$ cat src/rtl/mp_add_pkg.sv
// Shared types and sizing helpers for the multi-precision slice adder.
package mp_add_pkg;

  typedef enum logic [1:0] {
    IDLE = 2'd0,
    RUN  = 2'd1,
    DONE = 2'd2
  } state_t;

  function automatic int op_w(input int slice_w, input int num_slices);
    return slice_w * num_slices;
  endfunction

  // Slice counter width; a single-slice build still needs one bit.
  function automatic int idx_w(input int num_slices);
    return (num_slices <= 1) ? 1 : $clog2(num_slices);
  endfunction

endpackage

$ cat src/rtl/mp_add_slice.sv
// Combinational SLICE_W-bit ripple-carry slice built from full-adder equations.
module mp_add_slice #(
  parameter int SLICE_W = 4
) (
  input  logic [SLICE_W-1:0] a,
  input  logic [SLICE_W-1:0] b,
  input  logic               cin,
  output logic [SLICE_W-1:0] sum,
  output logic               cout
);

  logic [SLICE_W:0] c;

  assign c[0] = cin;

  for (genvar i = 0; i < SLICE_W; i++) begin : g_fa
    assign sum[i]   = a[i] ^ b[i] ^ c[i];
    assign c[i+1]   = (a[i] & b[i]) | (c[i] & (a[i] ^ b[i]));
  end

  assign cout = c[SLICE_W];

endmodule

$ cat src/rtl/mp_add_sequencer.sv
// Multi-cycle adder: steps one ripple slice across the operands, LS slice first.
// Optional subtract mode (port op) is enabled by defining MP_ADD_SUB_EN.
module mp_add_sequencer
  import mp_add_pkg::*;
#(
  parameter int SLICE_W    = 4,
  parameter int NUM_SLICES = 4,
  localparam int OP_W      = op_w(SLICE_W, NUM_SLICES)
) (
  input  logic            clk,
  input  logic            rst,
  input  logic            in_valid,
  output logic            in_ready,
  input  logic [OP_W-1:0] a,
`ifdef MP_ADD_SUB_EN
  input  logic            op,
`endif
  input  logic [OP_W-1:0] b,
  input  logic            cin,
  output logic            out_valid,
  input  logic            out_ready,
  output logic [OP_W-1:0] sum,
  output logic            cout,
  output logic            busy
);

  localparam int IDX_W = idx_w(NUM_SLICES);
  localparam logic [IDX_W-1:0] LAST_IDX = IDX_W'(NUM_SLICES - 1);

  state_t           state;
  logic [IDX_W-1:0] idx;
  logic             carry;
  logic [OP_W-1:0]  a_q;
  logic [OP_W-1:0]  b_q;

  logic [SLICE_W-1:0] a_sl;
  logic [SLICE_W-1:0] b_sl;
  logic [SLICE_W-1:0] s_sl;
  logic               c_sl;

  assign a_sl = a_q[idx*SLICE_W +: SLICE_W];
  assign b_sl = b_q[idx*SLICE_W +: SLICE_W];

  mp_add_slice #(
    .SLICE_W (SLICE_W)
  ) u_slice (
    .a    (a_sl),
    .b    (b_sl),
    .cin  (carry),
    .sum  (s_sl),
    .cout (c_sl)
  );

  always_ff @(posedge clk or posedge rst) begin
    if (rst) begin
      state     <= IDLE;
      idx       <= '0;
      carry     <= 1'b0;
      a_q       <= '0;
      b_q       <= '0;
      sum       <= '0;
      cout      <= 1'b0;
      out_valid <= 1'b0;
      busy      <= 1'b0;
      in_ready  <= 1'b1;
    end else begin
      case (state)
        IDLE: begin
          if (in_valid) begin
            a_q <= a;
`ifdef MP_ADD_SUB_EN
            // Two's-complement subtract: invert b and inject the +1 as carry-in.
            b_q   <= op ? ~b : b;
            carry <= op ? 1'b1 : cin;
`else
            b_q   <= b;
            carry <= cin;
`endif
            idx      <= '0;
            sum      <= '0;
            in_ready <= 1'b0;
            busy     <= 1'b1;
            state    <= RUN;
          end
        end
        RUN: begin
          sum[idx*SLICE_W +: SLICE_W] <= s_sl;
          carry <= c_sl;
          if (idx == LAST_IDX) begin
            // idx parks on the last slice rather than wrapping.
            cout      <= c_sl;
            out_valid <= 1'b1;
            state     <= DONE;
          end else begin
            idx <= idx + IDX_W'(1);
          end
        end
        DONE: begin
          if (out_ready) begin
            out_valid <= 1'b0;
            busy      <= 1'b0;
            in_ready  <= 1'b1;
            state     <= IDLE;
          end
        end
        default: begin
          out_valid <= 1'b0;
          busy      <= 1'b0;
          in_ready  <= 1'b1;
          state     <= IDLE;
        end
      endcase
    end
  end

endmodule

$ cat config.mk
export PLATFORM = ihp-sg13g2
export DESIGN_NAME = mp_add_sequencer
export DESIGN_NICKNAME = d
export VERILOG_FILES = /design/src/rtl/mp_add_pkg.sv /design/src/rtl/mp_add_slice.sv /design/src/rtl/mp_add_sequencer.sv
export SDC_FILE = /design/constraint.sdc
export NUM_CORES = 1
export LEC_CHECK = 0
export BUFFER_PORTS_ARGS = -buffer_cell sg13g2_buf_2
export CELL_PAD_IN_SITES_DETAIL_PLACEMENT = 0
export CELL_PAD_IN_SITES_GLOBAL_PLACEMENT = 1
export CORE_ASPECT_RATIO = 1.2
export CORE_MARGIN = 20
export CORE_UTILIZATION = 30
export DETAILED_ROUTE_END_ITERATION = 10
export PLACE_DENSITY = 0.58
export SYNTH_ARGS = -nofsm -noshare
export SYNTH_HDL_FRONTEND = slang
export SYNTH_SLANG_ARGS = --single-unit
$ cat constraint.sdc
create_clock -name clk -period 1.9 [get_ports clk]
set_input_delay 0.475 -clock clk [delete_from_list [all_inputs] [get_ports clk]]
set_output_delay 0.475 -clock clk [all_outputs]
set_load 0.005 [all_outputs]
==> results of run 1 <==
-- registers in the layout, summed over array words and instances, names as in the netlist --
name,flops
a_q,16
b_q,16
sum,16
idx,2
state,2
busy,1
carry,1
cout,1
in_ready,1
out_valid,1
-- cells by family after synthesis --
kind of cell           count (synthesis)
multiplexers                          40
AO/OA/AOI/OAI                         41
flip-flops                            57
AND/OR/NAND/NOR                       52
XOR/XNOR                               7
buffers and inverters                 22
-- tightest hold or removal path, cell delays in order (launching register included) --
cell,delay (ps)
dfrbpq_1,180
nand3_1,40
o21ai_1,40
-- per-stage QoR --
stage | instance area, µm² | hold WS (ps) | util, % | worst slack [ps]
6_report | 5860 | 284 | 37.2 | 249
5_1_grt | 5860 | 308 | 37.2 | 177
4_1_cts | 5860 | 290 | 37.2 | 261
3_5_place_dp | 5430 | 281 | 34.5 | 277
3_3_place_gp | 5430 | 280 | 34.5 | 351
2_1_floorplan | 4850 | 270 | - | 218
-- layer usage --
metal	routed length (µm)	GRT usage [%]	vias to the layer above
Metal2	5200	12.1	843
Metal1	-	-	1029
Metal5	0	0	-
Metal3	4140	7.59	4
Metal4	11	0	0
-- worst min-delay path by stage --
| stage | from | end | slack [ps] |
|---|---|---|---|
| after floorplan | cout$_DFFE_PP0P_ | cout$_DFFE_PP0P_ | 270 |
| after global placement | sum[2]$_DFFE_PP0P_ | sum[2]$_DFFE_PP0P_ | 280 |
| after CTS | sum[4]$_DFFE_PP0P_ | sum[4]$_DFFE_PP0P_ | 290 |
| after detailed placement | sum[4]$_DFFE_PP0P_ | sum[4]$_DFFE_PP0P_ | 280 |
| after global routing | b[7] | b_q[7]$_DFFE_PP0P_ | 310 |
| final | sum[4]$_DFFE_PP0P_ | sum[4]$_DFFE_PP0P_ | 280 |
-- synth_stat cells --
master    count
a21o_1        4
a21oi_1       7
a221oi_1      5
a22oi_1       3
and3_1        1
buf_1         4
buf_2         5
buf_4         1
buf_8         2
dfrbpq_1     57
inv_1        10
mux2_1       32
mux4_1        8
nand2_1       8
nand2b_1      4
nand3_1      15
nand4_1       3
nor2_1       10
nor2b_1       5
nor2b_2       1
nor3_1        3
o21ai_1      22
or2_1         1
or4_2         1
xnor2_1       6
xor2_1        1
-- layout make-up --
cell class | count | area, µm² | share of cell area, %
timing repair buffer | 81 | 713 | 12.2
inverter | 10 | 54.4 | 0.930
multi-input combinational | 140 | 1870 | 31.9
clock buffer | 17 | 392 | 6.69
sequential | 57 | 2790 | 47.7
clock inverter | 7 | 38.1 | 0.651
==> metrics.cfg, run 1 <==
[run_status]
status=complete, but fails checks
failed_checks=max-fanout violations

[global_route]
antenna_found_initial=0
grt_pass1_vias=2006
grt_pass1_wl_mm=14.1
grt_usage_pct=4.79
grt_max_degree=17
grt_overflow=0

[timing]
fmax_mhz=606
worst_pin_slew_ps=327
fin_crit_sh_pct=86.9
slew_headroom_pct=87.0
rsz0062_at_grt=no
slew_viol_final=0
final.setup.tns_ps=0
finalSetupViolCount=0
hold_viol_final=0
fin_skew_ps=5.16
drv_fanout=1
period_needed_ps=1650

[synth]
synth_xor_area_share_pct=2.10
synth-compound-area-share_pct=8.64
synthMuxAreaShare_pct=18.3
synth_area_um2=4850
synth_comb_area_leader=multiplexers
synth.area.top_cells=dfrbpq_1, mux2_1, mux4_1, o21ai_1, nand3_1
synthSimpleGateAreaFrac_pct=9.47
ys_types=26
synth_top_area_share_pct=57.6
syn_nets=256
yosys_warnings=1
synth.largest_area_cell=dfrbpq_1
postSynthCellCount=219
ys_ff_latch=57
avgSynthCellArea_um2=22.1
synth_seq_area_share_pct=57.6

[setup_path]
critPathSlowestCell=dfrbpq_1
endpoint=sum[11]$_DFFE_PP0P_
r2r_cells=6
arrival_ps=1860
r2r-start=idx[0]$_DFFE_PP0P_
r2r_setup_slack_ps=250
crit_family=flip-flops
max_stage_delay_ps=380
path_depth=6
path_cells=buf_1 > mux4_1 > xor2_1 > inv_1 > or4_2 > nand4_1
crit_path_start=idx[0]$_DFFE_PP0P_
cp-start-kind=flip-flop
critPathBufInv=2
required_ps=2100
critical_path_class=flip-flop to flip-flop
cp-end-kind=flip-flop
crit_fanout=7
r2r_end=sum[11]$_DFFE_PP0P_

[detailed_routing]
viasPerCell=6.01
drtIter0Drc=55
antenna_left=0
vias=1876
remaining_drc_errors=0
wl_per_cell_um=30.0
wl_mm=9.35
dr.pass1.iters=4

[clock_tree]
post_cts.repair.setup_buffers=0
cts_resized=0
cts_buffers=17
cts_tree=done
path_clk_slew_ps=30
clkSinkCount=57
ctsHoldBuffers=0
clockBufferDepth=2
cts_root_buffer=buf_4
clk_latency_ps=330
htreeDepth=4

[placed_design]
dp_hpwl_mm=7.36
io_buffers=56
routabilityCongestion=0.511
dp.cells=288

[cells_and_area]
antenna_cells=0
drive_gt1_share_pct=24.7
stdcell_count=312
nets=344
fillers=986
final_common_cell=dfrbpq_1
synthToLayoutAreaGrowth_pct=20.8
final_cell_mix=dfrbpq_1, buf_2, mux2_1, buf_1, o21ai_1

[floorplanning]
ios=57
core_area_um2=15700
tap_cells=0
start_util_pct=30.8
die_area_um2=28000
dieHeight_um=179
fp.dieW_um=156
rows=36

[worst_hold_path]
whs_path_depth=2
hold_class=flip-flop to flip-flop

[run]
maxCapViolCount=0

Power of run 1 is left out: the tool's default activity adds up to more than one toggle a clock period on the data nets, which glitch-free logic cannot reach.
==> run 2: changes to the inputs <==
==> constraint.sdc (replaced) <==
create_clock -name clk -period 1.9 [get_ports clk]
set_input_delay 0.19 -clock clk [delete_from_list [all_inputs] [get_ports clk]]
set_output_delay 0.19 -clock clk [all_outputs]
set_load 0.005 [all_outputs]
==> run 2 against run 1 <==
The flow still finishes with violations (max-fanout violations). Non-clock buffer count increased by 3. First-iteration DRC count increased by 53%. Via count decreased by 1.0%. Cell count increased by 0.96%. Register-to-register slack improved by 40 ps. Design area about the same. Worst setup slack improved by 36 ps. Count of clock-buffer cells in the layout unchanged. Critical path type unchanged. Critical endpoint unchanged. Highest routed layer unchanged.
==> metrics.cfg, run 2 (synthesis results as in run 1) <==
[cells_and_area]
nets=347  ; +0.87%
finalInstanceArea_um2=5860  ; about the same
drive_gt1_share_pct=25.1  ; +0.40 points
antenna_cells=0  ; unchanged
synthToLayoutAreaGrowth_pct=20.9  ; about the same
final_util_pct=37.2  ; about the same
final_cell_mix=buf_2, dfrbpq_1, mux2_1, buf_1, o21ai_1
largestRegisters=a_q: 16 flops, b_q: 16 flops, sum: 16 flops
fillers=999  ; +1.3%
final_common_cell=buf_2

[floorplanning]
fp.dieW_um=156  ; unchanged
dieHeight_um=179  ; unchanged
rows=36  ; unchanged
core_area_um2=15700  ; unchanged
tap_cells=0  ; unchanged
ios=57  ; unchanged
start_util_pct=30.8  ; unchanged
die_area_um2=28000  ; unchanged

[setup_path]
cp-start-kind=flip-flop
r2r_cells=6  ; unchanged
crit_fanout=8  ; +1
crit_path_start=idx[0]$_DFFE_PP0P_
cp-end-kind=flip-flop
r2r-start=idx[0]$_DFFE_PP0P_
required_ps=2110  ; about the same
arrival_ps=1820  ; -40 ps
critical_path_class=flip-flop to flip-flop

[global_route]
antenna_found_initial=0  ; unchanged
grt_max_degree=17  ; unchanged
grt_pass1_vias=2079  ; +3.6%
grt_usage_pct=4.90  ; +0.11 points
grt_pass1_wl_mm=14.3  ; +1.5%
grt_overflow=0  ; unchanged

[timing]
finalSetupViolCount=0  ; unchanged
worst_pin_slew_ps=323  ; -3.88 ps
rsz0062_at_grt=no
fin_skew_ps=5.45  ; +0.285 ps
period_needed_ps=1610  ; -36.3 ps
final.setup.tns_ps=0  ; unchanged
slew_viol_final=0  ; unchanged
slew_headroom_pct=87.1  ; +0.15 points
hold_viol_final=0  ; unchanged
fin_crit_sh_pct=85.0  ; -1.9 points
drv_fanout=1  ; unchanged
fmax_mhz=619  ; +2.2%

[worst_hold_path]
hold_class=input pin to flip-flop
holdCritStartpoint=b[7]
whs_path_depth=2  ; unchanged

[clock_tree]
post_cts.repair.setup_buffers=0  ; unchanged
cts_buffers=17  ; unchanged
cts_resized=0  ; unchanged
htreeDepth=4  ; unchanged
clk_latency_ps=330  ; about the same
cts_root_buffer=buf_4
cts_tree=done
clockBufferDepth=2  ; unchanged
ctsHoldBuffers=0  ; unchanged
path_clk_slew_ps=30  ; about the same
clkSinkCount=57  ; unchanged

[detailed_routing]
wl_mm=9.33  ; -0.20%
wl_metal3_mm=4.09  ; -1.4%
viasPerCell=5.90  ; -2.0%
wl_per_cell_um=29.6  ; -1.2%
remaining_drc_errors=0  ; unchanged
dr_wl_metal4_um=18  ; +64%
vias=1857  ; -1.0%
drtIter0Drc=84  ; +53%
dr.pass1.iters=4  ; unchanged
antenna_left=0  ; unchanged
wl_metal2_mm=5.23  ; +0.64%

[run]
maxCapViolCount=0  ; unchanged

[placed_design]
io_buffers=56  ; unchanged
routabilityCongestion=0.517  ; +1.2%
dp_hpwl_mm=7.32  ; -0.53%
placed_cell_area_um2=5430  ; +0.10%

[run_status]
failed_checks=max-fanout violations
status=complete, but fails checks

run 2: changes by cell type in the layout (fill, tap and decap cells not counted), sizes merged:
cell,previous run,this run
buf,98,101
run 2: layer usage:
layer	global-route usage, %	share of wire, %
Metal5	0	0
Metal3	7.87	44
Metal4	0	0.19
Metal2	12.3	56
run 2: area by class of cell:
cell class	count	area, µm²	area share (%)
clock buffer	17	392	6.69
clock inverter	7	38.1	0.650
inverter	10	54.4	0.929
multi-input combinational	140	1870	31.8
sequential	57	2790	47.6
timing repair buffer	84	719	12.3
run 2: worst paths after layout:
check	endpoint	slack (ps)
setup / recovery	sum[11]$_DFFE_PP0P_	290
max in group asynchronous	cout$_DFFE_PP0P_	1210
setup reg to reg	sum[11]$_DFFE_PP0P_	290
hold reg to reg	sum[2]$_DFFE_PP0P_	290
min in group asynchronous	state[0]$_DFFE_PP0P_	240
hold / removal	b_q[7]$_DFFE_PP0P_	50
run 2: through the flow:
stage	std cells	hold WS (ps)	setup slack (ps)
after floorplan	219	270	503
after global placement	291	277	357
after detailed placement	291	279	293
after CTS	315	31.4	279
after global routing	315	11.1	178
final	315	46.9	285
run 2: worst max-delay path, stage by stage (launching register included):
cell	delay (ps)
dfrbpq_1	380
buf_1	230
mux4_1	300
xor2_1	150
inv_1	140
or4_2	250
nand4_1	50
Power of run 2 is left out for the same reason.
